`src/rtl/i2c_master_tx_pkg.sv`:
```
// Shared definitions for the I2C byte-transmit controller: FSM state
// encoding, write-stage command encoding and the shift-register idle value.
package i2c_master_tx_pkg;

    // 3-bit state codes, kept as localparams so other blocks can decode them
    localparam logic [2:0] ST_IDLE  = 3'd0;
    localparam logic [2:0] ST_ARM   = 3'd1;
    localparam logic [2:0] ST_START = 3'd2;
    localparam logic [2:0] ST_DATA  = 3'd3;
    localparam logic [2:0] ST_ACK   = 3'd4;
    localparam logic [2:0] ST_STOP  = 3'd5;
    localparam logic [2:0] ST_DONE  = 3'd6;

    typedef enum logic [2:0] {
        S_IDLE  = ST_IDLE,
        S_ARM   = ST_ARM,
        S_START = ST_START,
        S_DATA  = ST_DATA,
        S_ACK   = ST_ACK,
        S_STOP  = ST_STOP,
        S_DONE  = ST_DONE
    } state_e;

    // Write-stage command bit carried on command_i when is_data=0
    localparam logic CMD_START = 1'b1;
    localparam logic CMD_STOP  = 1'b0;

    // Shift register content while idle: all ones keeps SDA released
    localparam logic [7:0] SHREG_IDLE = 8'hFF;

    // States in which the write stage is driven (wr_en high)
    function automatic logic is_bus_phase(input state_e s);
        return (s == S_START) || (s == S_DATA) || (s == S_ACK) || (s == S_STOP);
    endfunction

endpackage

```
`src/rtl/i2c_master_tx_shreg.sv`:
```
// 8-bit transmit shift register: parallel load on acceptance, shifts left
// by one (filling with 1) on each write-stage bit load. MSB is the SDA bit.
module i2c_master_tx_shreg
    import i2c_master_tx_pkg::*;
(
    input  logic       clk,
    input  logic       rst_n,
    input  logic       load_i,
    input  logic [7:0] load_data_i,
    input  logic       shift_i,
    output logic       msb_o
);

    logic [7:0] shreg_q;
    logic [7:0] shreg_d;

    // Load takes precedence over shift; ones shifted in keep SDA released
    always_comb begin
        shreg_d = shreg_q;
        if (load_i) begin
            shreg_d = load_data_i;
        end else if (shift_i) begin
            shreg_d = {shreg_q[6:0], 1'b1};
        end
    end

    // Register with asynchronous return to the released-bus pattern
    always_ff @(posedge clk or negedge rst_n) begin
        if (!rst_n) begin
            shreg_q <= SHREG_IDLE;
        end else begin
            shreg_q <= shreg_d;
        end
    end

    assign msb_o = shreg_q[7];

endmodule

```
`src/rtl/i2c_master_tx.sv`:
```
// I2C master byte transmitter: sequences optional START, 8 data bits,
// ACK sampling and optional STOP through an external write stage.
module i2c_master_tx
    import i2c_master_tx_pkg::*;
#(
    parameter bit ACK_CHECK = 1'b1
)
(
    input  logic       clk,
    input  logic       rst_n,
    input  logic       tx_valid,
    output logic       tx_ready,
    input  logic [7:0] tx_data,
    input  logic       tx_start,
    input  logic       tx_stop,
    input  logic       scl_i,
    output logic       wr_en,
    output logic       is_data,
    output logic       is_byte,
    output logic       command_i,
    output logic       data_i,
    input  logic       wr_ld,
    input  logic       wr_finish,
    input  logic       wr_err,
    input  logic       bus_err,
    input  logic       sda_rd,
    output logic       tx_done,
    output logic       tx_nack,
    output logic       tx_err
);

    state_e state_q, state_d;
    logic   start_q, stop_q;
    logic   nack_q, nack_d;
    logic   accept, abort;
    logic   shreg_msb;

    logic   wr_en_q, is_data_q, is_byte_q, cmd_q;
    logic   ready_q, done_q, nack_out_q, err_q;

    // ready_q is high exactly when the FSM sits in IDLE
    assign accept = tx_valid && ready_q;
    // Errors only matter while the write stage is being driven
    assign abort  = wr_en_q && (wr_err || bus_err);

    i2c_master_tx_shreg u_shreg (
        .clk         (clk),
        .rst_n       (rst_n),
        .load_i      (accept),
        .load_data_i (tx_data),
        .shift_i     ((state_q == S_DATA) && wr_ld),
        .msb_o       (shreg_msb)
    );

    // Next-state and ACK-flag logic; abort overrides any phase completion
    always_comb begin
        state_d = state_q;
        nack_d  = nack_q;
        unique case (state_q)
            S_IDLE: begin
                if (accept) begin
                    state_d = S_ARM;
                    nack_d  = 1'b0;
                end
            end
            S_ARM: begin
                if (!scl_i) begin
                    state_d = start_q ? S_START : S_DATA;
                end
            end
            S_START: begin
                if (wr_finish) begin
                    state_d = S_DATA;
                end
            end
            S_DATA: begin
                if (wr_finish) begin
                    state_d = S_ACK;
                end
            end
            S_ACK: begin
                if (wr_ld) begin
                    nack_d = sda_rd;
                end
                if (wr_finish) begin
                    state_d = (stop_q || (ACK_CHECK && nack_d)) ? S_STOP : S_DONE;
                end
            end
            S_STOP: begin
                if (wr_finish) begin
                    state_d = S_DONE;
                end
            end
            S_DONE: begin
                state_d = S_IDLE;
            end
            default: begin
                state_d = S_IDLE;
            end
        endcase
        if (abort) begin
            state_d = S_IDLE;
        end
    end

    // FSM register; outputs are decoded from the next state so they move with it
    always_ff @(posedge clk or negedge rst_n) begin
        if (!rst_n) begin
            state_q    <= S_IDLE;
            start_q    <= 1'b0;
            stop_q     <= 1'b0;
            nack_q     <= 1'b0;
            wr_en_q    <= 1'b0;
            is_data_q  <= 1'b0;
            is_byte_q  <= 1'b0;
            cmd_q      <= CMD_STOP;
            ready_q    <= 1'b1;
            done_q     <= 1'b0;
            nack_out_q <= 1'b0;
            err_q      <= 1'b0;
        end else begin
            state_q    <= state_d;
            nack_q     <= nack_d;
            if (accept) begin
                start_q <= tx_start;
                stop_q  <= tx_stop;
            end
            wr_en_q    <= is_bus_phase(state_d);
            is_data_q  <= (state_d == S_DATA) || (state_d == S_ACK);
            is_byte_q  <= (state_d == S_DATA);
            cmd_q      <= (state_d == S_START) ? CMD_START : CMD_STOP;
            ready_q    <= (state_d == S_IDLE);
            done_q     <= (state_d == S_DONE);
            nack_out_q <= (state_d == S_DONE) && nack_d;
            err_q      <= abort;
        end
    end

    assign wr_en     = wr_en_q;
    assign is_data   = is_data_q;
    assign is_byte   = is_byte_q;
    assign command_i = cmd_q;
    // Only the data phase drives a shifted bit; every other time SDA is released
    assign data_i    = is_byte_q ? shreg_msb : 1'b1;
    assign tx_ready  = ready_q;
    assign tx_done   = done_q;
    assign tx_nack   = nack_out_q;
    assign tx_err    = err_q;

endmodule

```
`config.mk`:
```
export PLATFORM = asap7
export DESIGN_NAME = i2c_master_tx
export DESIGN_NICKNAME = d
export VERILOG_FILES = /design/src/rtl/i2c_master_tx_pkg.sv /design/src/rtl/i2c_master_tx_shreg.sv /design/src/rtl/i2c_master_tx.sv
export SDC_FILE = /design/constraint.sdc
export NUM_CORES = 1
export LEC_CHECK = 0
export BUFFER_PORTS_ARGS = -buffer_cell BUFx4_ASAP7_75t_R
export CORE_MARGIN = 1.5
export CORE_UTILIZATION = 39
export CORNER = BC
export CTS_BUF_LIST = BUFx4_ASAP7_75t_R
export DETAILED_ROUTE_END_ITERATION = 6
export PLACE_DENSITY = 0.67
export SKIP_LAST_GASP = 1
export SYNTH_ARGS = -nofsm -noshare
export SYNTH_HDL_FRONTEND = slang
export SYNTH_HIERARCHICAL = 1
export SYNTH_MINIMUM_KEEP_SIZE = 0
export SYNTH_SLANG_ARGS = --single-unit
```
`constraint.sdc`:
```
# times in ps, capacitances in fF
create_clock -name clk -period 390 [get_ports clk]
set_input_delay 58.5 -clock clk [delete_from_list [all_inputs] [get_ports clk]]
set_output_delay 58.5 -clock clk [all_outputs]
set_load 1 [all_outputs]
```
Word-level counts from Yosys, hierarchy flattened
Cells that the tools add are included.
- bits in registers: 22
- bits of input ports: 19
- output and inout bits: 9
- eq/ne operators: 10
- muxes and demuxes: 18
- reductions and logical operators: 13
- operators with widths (operator ; number):
    $mux W3 ; 7
    $pmux W3 S6 ; 1
    $mux W8 ; 2
    $eq A3 B3 Y1 const B ; 5
    $eq A3 B2 Y1 const B ; 4
    $logic_not A3 Y1 ; 2
    $logic_or A1 B1 Y1 ; 6
    $mux W1 ; 6
    $logic_and A1 B1 Y1 ; 4
    $eq A3 B1 Y1 const B ; 1
    $mux W2 ; 1
    $pmux W1 S2 ; 1
    $reduce_bool A2 Y1 ; 1

Longest topological paths before layout
Gate-level depths: netlist (run 1).
- depth after elaboration: 11
- mapped depth: 8
- mapped depth without buffers: 6

By module
Netlist (run 1), hierarchy kept.
- by module, submodules not included (module ; times used ; cells an instance ; area each (µm²)):
    i2c_master_tx ; 1 ; 77 ; 10.745
    i2c_master_tx_shreg ; 1 ; 44 ; 6.328

Worst setup path before layout (run 1)
Ideal clock, no wire load.
- kind: register to register
- from: register state_q[0]
- to: register cmd_q (netlist: command_i)
- setup time: 14.9 ps
- arrival time: 165.9 ps
- data required time: 375.1 ps
- setup slack: 209.2 ps
- cell stages (with the launch flop): 7
- clock period less this slack: 180.8 ps
- cells stage by stage: DFFASRHQNx1 INVx1 OA211x2 AO221x1 AO32x1 INVx1 AND3x1
- cells in the longest elaborated chain, start to end: 5
- elaborated cells between the ends (all ways): 16
- RTL lines (element ; line ; text):
    from (decl) ; i2c_master_tx.sv:32 ; state_e state_q, state_d;
    from (signal assigned) ; i2c_master_tx.sv:122 ; state_q <= state_d;
    $eq A3 B3 Y1 (tied with other cells) ; i2c_master_tx.sv:59 ; unique case (state_q)
    $pmux W3 S6 (*) ; i2c_master_tx.sv:59 ;
    $mux W3 (*) ; i2c_master_tx.sv:101 ; if (abort) begin
    $eq A3 B2 Y1 (*) ; i2c_master_tx.sv:131 ; cmd_q <= (state_d == S_START) ? CMD_START : CMD_STOP;
    $mux W1 (*) ; i2c_master_tx.sv:131 ;
    to (signal assigned) ; i2c_master_tx.sv:131 ;
    to (decl) ; i2c_master_tx.sv:38 ; logic wr_en_q, is_data_q, is_byte_q, cmd_q;
Mark *: on every way between the ends. The rest lies on a longest branch, timed or not.
A chain may end at the register's enable or synchronous reset.

Worst setup path after layout (run 1)
- from: register state_q[1]
- to: register cmd_q (netlist: command_i)
The elaborated chain is that of the path after synthesis.

==> results.md, run 1 <==
- Post-Synthesis Mean Instance Area: 0.1411 um2
- Outcome: complete, no violations
- Total track usage: 4.377%
- Wl on M2: around 110 um
- Remaining antenna violation count: 0
- Total number of placement rows: 24
- Buffers plus inverters on the worst setup path: 1
- Least-Margin Pin Slew: 91.29 ps
- Cells after Synth: about 120
- Area of the die: between 90 and 100 um2
- Floorplan core area: around 43 um2
- Worst VDD drop: 2.572 mV
- Fin crit period: roughly 200 ps
- P_leak: 10.78 nW
- Number of buffer cells added on primary ports: 27
- Synth unique cells: 28
- Worst-case clock buffer depth: 2
- Maximum fanout count along the critical path: 8
- First-pass GRT wire length: roughly 500 um
- Number of levels in the clock H-tree: 1
- Die W: 9.616 um
- Total number of vias: 1197
- Largest stage delay, worst path: 67 ps
- DRC violations left: 0
- Clock transition time at the flip-flop clock pins of the worst setup and hold paths: roughly 19 ps
- Number of search-and-repair iterations in the first detailed-routing pass: 2
- Half-perimeter wire length after placement: 240.6 um
- Vias in the first global route: roughly 1100
- Number of sinks handled by clock tree synthesis: 22
- Most frequent standard cell in the layout excluding fill and tap cells: BUFx4
- Remaining Overflow, GRT: 0
- Number of buffers inserted for hold repair after clock tree synthesis: 0
- Endpoints failing setup: 0
- Initial core utilization: 39.99%
- Sum of negative setup slack: 0 ps
- Root Driver: BUFx4
- Buffers inserted during post-CTS setup optimization: 0
- Top Ports: 28
- Antenna fix cells: 0
- RSZ-0062 raised after global routing: no
- Pwr per Cell Area: 18080 mW/mm2
- Cells along the critical path: OA211x2 > AO221x1 > AO32x1 > INVx1 > AND3x1
- Clock Latency Late Sink: about 40 ps
- Register-to-Register Setup Slack: 189 ps
- Fraction of the yosys area taken by sequential cells: approximately half
- Part of the cycle the worst path needs: 51.64%
- Max_cap viols: 0
- CTS Buf Count: 3
- Worst Setup Path Type: flip-flop to flip-flop
- DRT Wirelength: 307 um
- Slowest cell on crit path: DFFASRHQNx1
- Number of hold violations in the final report: 0
- Crit path max-delay family: compound AO/OA/AOI/OAI gates
- Commonest cells after routing, fill and taps aside: 30 x BUFx4, 23 x INVx1, 22 x DFFASRHQNx1, 22 x TIEHIx1, 12 x AO21x1
- Type of element capturing the critical path: flip-flop
- Clock tree from TritonCTS: built
- Yosys synthesis warning count: 33
- DR WL/cell: 1.428 um
- Final nets: around 190
- Routed length on M3: 137 um
- FF+latch count, synth: 22
- CP startpoint kind: flip-flop
- Post-cts sizing count: 0
- Final worst clock skew: 2.300 ps
- Worst slew margin relative to its limit: 71.47%
- Post-route core utilization: 50.96%
- First DRT Iteration DRCs: 33
- Pin count of the biggest net entering global routing: 23
- M4 layer wire length in the routed design: 31 um
- Via count normalized by instance count: roughly 5.6
- Final slew viol count: 0
- Class of the worst hold path: primary input to async pin
- Fraction of final layout cells with drive strength greater than 1: 37.72%
- Cell area after technology mapping: 17.07 um2
- Arrival time of the worst setup path: approximately 230 ps
- Endpoint required time on the critical path: 419 ps
- Synthesis-to-layout area growth: 27.41%
- Max frequency: 4.966 GHz
- Final estimated routing congestion in global placement: ~0.49
- Die Ht: 9.616 um
report_power, final:
part / switching [W] / leakage, nW / internal (W)
sequential: 0.0000282 / 2.44 / 0.000127
clock: 0.0000272 / 0.277 / 0.0000199
combinational: 0.0000824 / 8.07 / 0.000109
total: 0.000138 / 10.8 / 0.000255
final cells by class:
class | instances | area, um2
Fill cell | 235 | 20.94
Sequential cell | 22 | 8.340
Multi-Input combinational cell | 65 | 6.619
Timing Repair Buffer | 27 | 2.756
Tap cell | 48 | 1.400
Inverter | 27 | 1.298
Tie cell | 22 | 0.9623
Clock buffer | 3 | 0.3062
Clock inverter | 1 | 0.07290
per-layer routing:
metal | vias to the layer above | share of wire, % | GRT usage [%]
M3 | 70 | 45 | 7.864
M6 | 0 | 0 | 0
M1 | 455 | - | -
M7 | - | 0 | 0
M4 | 19 | 10 | 1.497
M5 | 0 | 7.5 | 2.778
M2 | 653 | 37 | 9.481
cells in the mapped netlist:
cell type	count	area share (%)
OR3x4	1	0.77
INVx2	2	0.68
OR3x1	1	0.51
AND2x4	3	2.6
AO32x1	1	0.68
BUFx12f	1	1.5
OA211x2	10	6.8
AO221x1	1	0.85
AND3x1	3	1.5
NAND2x1	11	5.6
OR4x1	1	0.60
NOR2x1	3	1.5
AOI21x1	2	1.4
INVx3	1	0.43
INVx5	1	0.60
INVx1	23	5.9
AO21x1	12	6.1
AND4x1	1	0.60
AND2x2	4	2.0
BUFx6f	2	1.7
AO21x2	4	2.4
OR2x2	2	1.0
XNOR2x2	1	0.94
BUFx3	2	1.0
OA21x2	3	1.8
NOR3x1	1	0.94
DFFASRHQNx1	22	49
TIEHIx1	2	0.51
flip-flops by register name, indices dropped and copies added, names as in the netlist:
| signal | count |
|---|---|
| is_byte | 1 |
| stop_q | 1 |
| nack_q | 1 |
| is_data | 1 |
| tx_done | 1 |
| state_q | 3 |
| tx_err | 1 |
| tx_nack | 1 |
| wr_en | 1 |
| u_shreg/shreg_q | 8 |
| start_q | 1 |
| command_i | 1 |
| tx_ready | 1 |
cell families after synthesis:
logic type / count (synthesis) / synth area share (%)
buf+inv: 32 / 11.87
xor+xnor: 1 / 0.9394
simple gates: 31 / 17.76
other cells: 2 / 0.5124
flops: 22 / 48.85
compound gates: 33 / 20.07
per-stage QoR:
stage / total power, W / cell area [um2] / hold WS (ps) / worst slack [ps] / instances
floorplan: 0.0003178 / 17.95 / 32.71 / 209.2 / 141
global placement: 0.0003459 / 21.37 / 47.59 / 182.8 / 211
detailed placement: 0.0003488 / 21.37 / 48.43 / 181.6 / 211
CTS: 0.0003952 / 21.75 / 24.37 / 189.2 / 215
global route: 0.0004087 / 21.75 / 23.47 / 183.7 / 215
finish: 0.0003933 / 21.75 / 23.07 / 188.6 / 215
worst paths after layout:
path                       startpoint            endpoint  depth (start not counted)
min reg2reg                     wr_en              tx_err                          2
max in group asynchronous       rst_n  u_shreg/shreg_q[5]                          1
min                             rst_n              tx_err                          1
max reg2reg                state_q[1]           command_i                          5
min in group clk           tx_data[5]  u_shreg/shreg_q[5]                          2
max                        state_q[1]           command_i                          5
(Power assumes the default switching activity.)
==> inputs of run 2 (changes only) <==
--- a/config.mk
+++ b/config.mk
@@ -5,13 +5,14 @@
 export SDC_FILE = /design/constraint.sdc
 export NUM_CORES = 1
 export LEC_CHECK = 0
+export ABC_AREA = 1
 export BUFFER_PORTS_ARGS = -buffer_cell BUFx4_ASAP7_75t_R
 export CORE_MARGIN = 1.5
 export CORE_UTILIZATION = 39
 export CORNER = BC
 export CTS_BUF_LIST = BUFx4_ASAP7_75t_R
 export DETAILED_ROUTE_END_ITERATION = 6
-export PLACE_DENSITY = 0.67
+export PLACE_DENSITY = 0.66
 export SKIP_LAST_GASP = 1
 export SYNTH_ARGS = -nofsm -noshare
 export SYNTH_HDL_FRONTEND = slang
==> constraint.sdc (replaced) <==
# times in ps, capacitances in fF
create_clock -name clk -period 190 [get_ports clk]
set_input_delay 28.5 -clock clk [delete_from_list [all_inputs] [get_ports clk]]
set_output_delay 28.5 -clock clk [all_outputs]
set_load 1 [all_outputs]
==> run 2 against run 1 <==
  * Highest routed layer unchanged
  * Sequential power up 110%
  * Die area grew 14%
  * Synthesized cell count is 26% higher
  * Clock skew down 0.34 ps
  * Sequential cell count stayed put
==> results.md, run 2 <==
- Outcome: complete, no violations (unchanged)
- Antenna fix cells: 0 (unchanged)
- Placed cells: 254 (was 211)
- Largest reg by FF count: u_shreg/shreg_q (unchanged)
- Synth unique cells: 26 (was 28)
- Worst Setup Path Type: flip-flop to flip-flop (unchanged)
- Via count normalized by instance count: 5.112 (was 5.567)
- DRT Wirelength: 355 um (was 307 um)
- Clock Latency Late Sink: 39 ps (was 40 ps)
- Pin count of the biggest net entering global routing: 23 (unchanged)
- Commonest cells after routing, fill and taps aside: 30 x BUFx4, 29 x INVx1, 22 x DFFASRHQNx1, 22 x TIEHIx1, 17 x NOR2x1 (was 30 x BUFx4, 23 x INVx1, 22 x DFFASRHQNx1, 22 x TIEHIx1, 12 x AO21x1)
- Synthesis-to-layout area growth: 27.21% (was 27.41%)
- Endpoints failing setup: 0 (unchanged)
- Arrival time of the worst setup path: 211 ps (was 230 ps)
- Fin crit period: 183.2 ps (was 201.4 ps)
- Yosys synthesis warning count: 33 (unchanged)
- Number of levels in the clock H-tree: 1 (unchanged)
- Most frequent standard cell in the layout excluding fill and tap cells: BUFx4 (unchanged)
- Largest registers in the final layout: u_shreg/shreg_q: 8 flops, state_q: 3 flops (unchanged)
- Clock transition time at the flip-flop clock pins of the worst setup and hold paths: 18 ps (was 19 ps)
- Vias in the first global route: 1348 (was 1087)
- CP startpoint kind: flip-flop (unchanged)
- Number of sinks handled by clock tree synthesis: 22 (unchanged)
- Pwr per Cell Area: 39170 mW/mm2 (was 18080 mW/mm2)
- Most common library cells after synthesis: 29 x INVx1, 22 x DFFASRHQNx1, 17 x NOR2x1 (was 23 x INVx1, 22 x DFFASRHQNx1, 12 x AO21x1)
- First DRT Iteration DRCs: 12 (was 33)
- Post-Synthesis Mean Instance Area: 0.1357 um2 (was 0.1411 um2)
- Type of element capturing the critical path: flip-flop (unchanged)
- Share of synthesized flip-flops with an asynchronous set or reset: 100.0% (unchanged)
- Area of the die: 105.5 um2 (was 92.47 um2)
- Total track usage: 4.308% (was 4.377%)
- Fraction of the yosys area taken by sequential cells: 40.42% (was 48.85%)
- Die W: 10.27 um (was 9.616 um)
- Final slew viol count: 0 (unchanged)
- Remaining antenna violation count: 0 (unchanged)
- Total number of vias: 1324 (was 1197)
- Max frequency: 5.457 GHz (was 4.966 GHz)
- Class of the worst hold path: primary input to async pin (unchanged)
- Non-filler instance count after layout: 259 (was 215)
- Worst slew margin relative to its limit: 84.07% (was 71.47%)
- Endpoint required time on the critical path: 218 ps (was 419 ps)
- Final estimated routing congestion in global placement: 0.4854 (was 0.4870)
- Remaining Overflow, GRT: 0 (unchanged)
- Number of buffer cells added on primary ports: 27 (unchanged)
- Top Ports: 28 (unchanged)
- Largest register FFs: 8 (unchanged)
- Largest area contributor in the netlist: DFFASRHQNx1 (unchanged)
- Initial core utilization: 40.61% (was 39.99%)
- Total number of placement rows: 26 (was 24)
- Fraction of final layout cells with drive strength greater than 1: 32.37% (was 37.72%)
- First-pass GRT wire length: 612 um (was 504 um)
- Least-Margin Pin Slew: 50.99 ps (was 91.29 ps)
- Final worst clock skew: 1.958 ps (was 2.300 ps)
- Maximum fanout count along the critical path: 4 (was 8)
- Number of hold violations in the final report: 0 (unchanged)
- Most frequently used flop master after synthesis: DFFASRHQNx1 (unchanged)
- CTS Buf Count: 3 (unchanged)
- Top cells by area, synth: DFFASRHQNx1 40%, OAI21x1 9.0%, NOR2x1 7.2%, NAND2x1 6.4%, INVx1 6.1% (was DFFASRHQNx1 49%, OA211x2 6.8%, AO21x1 6.1%, INVx1 5.9%, NAND2x1 5.6%)
- Total power draw: 0.001028 W (was 0.0003933 W)
- Worst VDD drop: 7.792 mV (was 2.572 mV)
- Number of search-and-repair iterations in the first detailed-routing pass: 3 (was 2)
- Half-perimeter wire length after placement: 297.5 um (was 240.6 um)
- FF+latch count, synth: 22 (unchanged)
- Cell area after technology mapping: 20.63 um2 (was 17.07 um2)
- Buffers inserted during post-CTS setup optimization: 0 (unchanged)
- Worst hold margin: 4.492 ps (was 23.07 ps)
- DRC violations left: 0 (unchanged)
- DR WL/cell: 1.371 um (was 1.428 um)
- Max_cap viols: 0 (unchanged)
- Die Ht: 10.27 um (was 9.616 um)
- Clock tree from TritonCTS: built (unchanged)
- Cells after Synth: 152 (was 121)
- Floorplan core area: 50.80 um2 (was 42.69 um2)
- Final nets: 227 (was 187)
- Most numerous cell in the Yosys netlist: INVx1 (unchanged)
- Post-route core utilization: 51.66% (was 50.96%)
- Part of the cycle the worst path needs: 96.44% (was 51.64%)
- Yosys top cell area share: 40.42% (was 48.85%)
- Root Driver: BUFx4 (unchanged)
- P_leak: 13.05 nW (was 10.78 nW)
- Sum of negative setup slack: 0 ps (unchanged)
- RSZ-0062 raised after global routing: no (unchanged)
- Worst-case clock buffer depth: 2 (unchanged)
==> run 2: cell families (layout without fill, tap and decap cells) <==
kind of cell / after synthesis / in the layout / share of synthesized area (%)
and+or+nand+nor: 59 / 59 / 29.89
buffers and inverters: 38 / 73 / 11.10
AOI/OAI and AO/OA: 30 / 30 / 17.39
DFF: 22 / 22 / 40.42
other: 2 / 22 / 0.4240
xor gates and xnor gates: 1 / 1 / 0.7774
==> run 2: path summary, 6_finish.rpt <==
check / start / to / slack [ps] / cells past startpoint
max: state_q[1] / wr_en / 7 / 5
min: rst_n / tx_err / 4 / 2
max reg2reg: state_q[1] / wr_en / 7 / 5
min reg2reg: u_shreg/shreg_q[0] / u_shreg/shreg_q[0] / 41 / 1
max in group asynchronous: rst_n / u_shreg/shreg_q[4] / 153 / 2
min in group clk: tx_start / start_q / 6 / 2
==> run 2: through the flow <==
step / setup slack, ps / cell area (um2)
CTS: 6.802 / 26.24
finish: 6.765 / 26.24
detailed placement: 9.226 / 25.81
global placement: 11.90 / 25.81
floorplan: 7.853 / 21.51
global route: 2.295 / 26.24
==> run 2: worst max-delay path, cell delays in order (launching register included) <==
cell and delay [ps]:
DFFASRHQNx1 60, BUFx3 23, AND3x1 21, OAI21x1 13, AOI21x1 23, XOR2x2 30
==> run 2: cell type report <==
class,instances,area [um2]
Multi-Input combinational cell,90,9.914
Sequential cell,22,8.340
Timing Repair Buffer,35,3.441
Inverter,34,1.706
Clock inverter,1,0.05832
Tie cell,22,0.9623
Tap cell,52,1.516
Fill cell,290,24.55
Clock buffer,3,0.3062
==> run 2: per-layer routing <==
layer  GRT usage [%]  routed length, um  vias to the layer above
M3             8.398                167                       50
M4             1.414                 24                       15
M2             9.228                143                      715
M6                 0                  0                        0
M5             1.962                 20                        0
M7                 0                  0                        -
M1                 -                  -                      544
==> run 2: timing repair <==
item                                   4_1_cts  5_1_grt
hold buffers                                 1        0
gates resized for setup                      0        0
endpoints found under the hold margin       14        0
==> run 2: report_power, final <==
| group | leakage [nW] | switching, W | internal [W] |
|---|---|---|---|
| Clock | 0.261 | 0.0000541 | 0.0000399 |
| Combinational | 10.4 | 0.000359 | 0.000249 |
| Sequential | 2.44 | 0.0000564 | 0.000270 |
==> inputs of run 3 (changes only) <==
--- a/config.mk
+++ b/config.mk
@@ -10,9 +10,9 @@
 export CORE_MARGIN = 1.5
 export CORE_UTILIZATION = 39
 export CORNER = BC
-export CTS_BUF_LIST = BUFx4_ASAP7_75t_R
+export CTS_BUF_LIST = BUFx8_ASAP7_75t_R
 export DETAILED_ROUTE_END_ITERATION = 6
-export PLACE_DENSITY = 0.66
+export PLACE_DENSITY = 0.68
 export SKIP_LAST_GASP = 1
 export SYNTH_ARGS = -nofsm -noshare
 export SYNTH_HDL_FRONTEND = slang
==> constraint.sdc (replaced) <==
# times in ps, capacitances in fF
create_clock -name clk -period 160 [get_ports clk]
set_input_delay 24 -clock clk [delete_from_list [all_inputs] [get_ports clk]]
set_output_delay 24 -clock clk [all_outputs]
set_load 1 [all_outputs]
==> run 3 against run 2 <==
  * The flow now finishes with violations (negative setup slack)
  * Fmax up 11%
  * Worst hold slack better by 2.3 ps
  * Wire length down 6.8%
  * Setup slack worse by 12 ps
  * Clock skew down 0.38 ps
  * First-iteration DRC count up 58%
  * Critical path type unchanged
  * Highest routed layer unchanged
==> results.md, run 3 (synthesis results as in run 2) <==
- Total track usage: 4.178% (was 4.308%)
- Design Area, Final: 28.75 um2 (was 26.24 um2)
- Worst Setup Path Type: flip-flop to flip-flop (unchanged)
- Count of filler cells inserted in the layout: 280 (was 290)
- Final worst clock skew: 1.581 ps (was 1.958 ps)
- Total power draw: 0.001422 W (was 0.001028 W)
- Remaining antenna violation count: 0 (unchanged)
- Largest stage delay, worst path: 42 ps (was 60 ps)
- Outcome: finished with violations (was complete, no violations)
- DRT Wirelength: 331 um (was 355 um)
- Setup crit end: wr_en (unchanged)
- Worst hold margin: 6.796 ps (was 4.492 ps)
- Part of the cycle the worst path needs: 103.1% (was 96.44%)
- Register-to-Register Setup Slack: -5 ps (was 7 ps)
- Worst-case clock buffer depth: 2 (unchanged)
- Arrival time of the worst setup path: 187 ps (was 211 ps)
- Pin count of the biggest net entering global routing: 23 (unchanged)
- DRC violations left: 0 (unchanged)
- Floorplan core area: 50.80 um2 (unchanged)
- Worst slew margin relative to its limit: 85.52% (was 84.07%)
- Remaining Overflow, GRT: 0 (unchanged)
- CTS Buf Count: 3 (unchanged)
- Reg power frac: 26.6% (was 31.7%)
- Antenna fix cells: 0 (unchanged)
- Max frequency: 6.064 GHz (was 5.457 GHz)
- Half-perimeter wire length after placement: 287.6 um (was 297.5 um)
- Least-Margin Pin Slew: 46.33 ps (was 50.99 ps)
- RR Endpoint: wr_en (unchanged)
- First-pass GRT wire length: 596 um (was 612 um)
- R2R depth: 6 (was 5)
- Cells along the critical path: BUFx6f > NOR2x2 > OA21x2 > NOR2x2 > AOI21x1 > XOR2x2 (was BUFx3 > AND3x1 > OAI21x1 > AOI21x1 > XOR2x2)
- Max_cap viols: 0 (unchanged)
- Internal power contribution: 0.0008219 W (was 0.0005586 W)
- Commonest cells after routing, fill and taps aside: 27 x INVx1, 27 x BUFx4, 22 x DFFASRHQNx1, 22 x TIEHIx1, 18 x BUFx3 (was 30 x BUFx4, 29 x INVx1, 22 x DFFASRHQNx1, 22 x TIEHIx1, 17 x NOR2x1)
- Initial core utilization: 40.61% (unchanged)
- Clock tree from TritonCTS: built (unchanged)
- Total number of placement rows: 26 (unchanged)
- Fin crit period: 164.9 ps (was 183.2 ps)
- Class of the worst hold path: primary input to flip-flop (was primary input to async pin)
- Synthesis-to-layout area growth: 39.36% (was 27.21%)
- Largest reg by FF count: u_shreg/shreg_q (unchanged)
- FF/Latch Area: 8.340 um2 (unchanged)
- Number of levels in the clock H-tree: 1 (unchanged)
- Root Driver: BUFx8 (was BUFx4)
- Footprint of the multi-input gates: 10.51 um2 (was 9.914 um2)
- First DRT Iteration DRCs: 19 (was 12)
- Type of element capturing the critical path: flip-flop (unchanged)
- P_leak: 15.87 nW (was 13.05 nW)
- Sw Pwr: 0.0006000 W (was 0.0004694 W)
- Buffers plus inverters on the worst setup path: 1 (unchanged)
- Comb power frac: 60.9% (was 59.1%)
- Vias in the first global route: 1348 (unchanged)
- Top Ports: 28 (unchanged)
- Levels on crit path: 6 (was 5)
- Launch point of the worst path: state_q[1] (unchanged)
- Area of the die: 105.5 um2 (unchanged)
- Fraction of final layout cells with drive strength greater than 1: 41.44% (was 32.37%)
- Crit path max-delay family: flip-flops (unchanged)
- Via count normalized by instance count: 4.832 (was 5.112)
- Cell repeated most along the worst path: NOR2x2
- Maximum fanout count along the critical path: 8 (was 4)
- Start of the worst register-to-register path: state_q[1] (unchanged)
- Final WS setup: -4.914 ps (was 6.765 ps)
- Pwr per Cell Area: 49460 mW/mm2 (was 39170 mW/mm2)
- Clock transition time at the flip-flop clock pins of the worst setup and hold paths: 13 ps (was 18 ps)
- Number of buffer cells added on primary ports: 27 (unchanged)
- Standard cell area after detailed placement: 27.12 um2 (was 25.81 um2)
- Final slew viol count: 0 (unchanged)
- Clock Latency Late Sink: 34 ps (was 39 ps)
- Pre-CTS setup slack: -4.044 ps (was 9.226 ps)
- Slowest cell on crit path: DFFASRHQNx1 (unchanged)
- Number of hold violations in the final report: 0 (unchanged)
- Endpoints failing setup: 4 (was 0)
- Worst VDD drop: 10.63 mV (was 7.792 mV)
- Number of search-and-repair iterations in the first detailed-routing pass: 4 (was 3)
- Failing checks: negative setup slack
- CP startpoint kind: flip-flop (unchanged)
- Die W: 10.27 um (unchanged)
- Clk network pwr share: 12.5% (was 9.1%)
- Largest registers in the final layout: u_shreg/shreg_q: 8 flops, state_q: 3 flops (unchanged)
- Final nets: 242 (was 227)
- Endpoint required time on the critical path: 182 ps (was 218 ps)
- Switching power share of the total: 42.19% (was 45.66%)
- Largest register FFs: 8 (unchanged)
- DR WL/cell: 1.208 um (was 1.371 um)
- Final estimated routing congestion in global placement: 0.4872 (was 0.4854)
- Die Ht: 10.27 um (unchanged)
- Number of sinks handled by clock tree synthesis: 22 (unchanged)
- Total number of vias: 1324 (unchanged)
- RSZ-0062 raised after global routing: yes (was no)
==> run 3: worst reg2reg max path, stage by stage, from the launching register on <==
cell         delay, ps
DFFASRHQNx1         42
BUFx6f              19
NOR2x2              13
OA21x2              19
NOR2x2               8
AOI21x1             21
XOR2x2              30
==> run 3: worst min-delay path by stage <==
| stage | startpoint | end | slack [ps] | cells after the start |
|---|---|---|---|---|
| final | tx_start | start_q | 7 | 2 |
| after global routing | tx_start | start_q | 7 | 2 |
| after CTS | tx_start | start_q | 7 | 2 |
| after detailed placement | rst_n | start_q | 33 | 1 |
| after global placement | rst_n | state_q[0] | 33 | 1 |
| after floorplan | rst_n | tx_ready | -2 | 0 |
==> run 3: cell type report <==
| cell class | count | area share (%) |
|---|---|---|
| clock buffers | 4 | 2.434 |
| inverters | 34 | 6.034 |
| multi-input cells | 90 | 36.56 |
| flip-flops and latches | 22 | 29.01 |
| well taps | 52 | 5.274 |
| tie cells | 22 | 3.347 |
| repair buffers | 50 | 17.34 |
==> run 3: timing repair <==
action / 4_1_cts / 5_1_grt
gates resized for setup: 7 / 2
pin swaps: 4 / 11
setup buffers: 4 / 0
endpoints found under the setup margin: 8 / 14
hold buffers: 1 / 0
hold endpoints to repair: 13 / 0
==> run 3: power by group through the flow <==
stage | clock network, W | logic [W] | registers, W
floorplan | 0 | 0.000611 | 0.000383
global placement | 0 | 0.000810 | 0.000383
detailed placement | 0 | 0.000815 | 0.000384
CTS | 0.000181 | 0.000872 | 0.000380
global route | 0.000184 | 0.000908 | 0.000383
finish | 0.000178 | 0.000865 | 0.000379
==> run 3: routing by layer <==
| metal | share of wire [%] | wire length [um] | global-route usage [%] | vias up |
|---|---|---|---|---|
| M4 | 7.6 | 25 | 1.786 | 16 |
| M3 | 48 | 158 | 8.255 | 50 |
| M5 | 4.2 | 14 | 1.269 | 0 |
| M1 | - | - | - | 573 |
| M7 | 0 | 0 | 0 | - |
| M6 | 0 | 0 | 0 | 0 |
| M2 | 40 | 133 | 9.000 | 685 |
==> run 3: stage by stage <==
step                util (%)  TNS, ps  instances
floorplan                  -   -129.9        172
global placement       53.39   -4.862        265
detailed placement     53.39   -10.03        265
CTS                    56.46   -7.340        274
global route           56.60   -39.20        274
finish                 56.60   -7.459        274
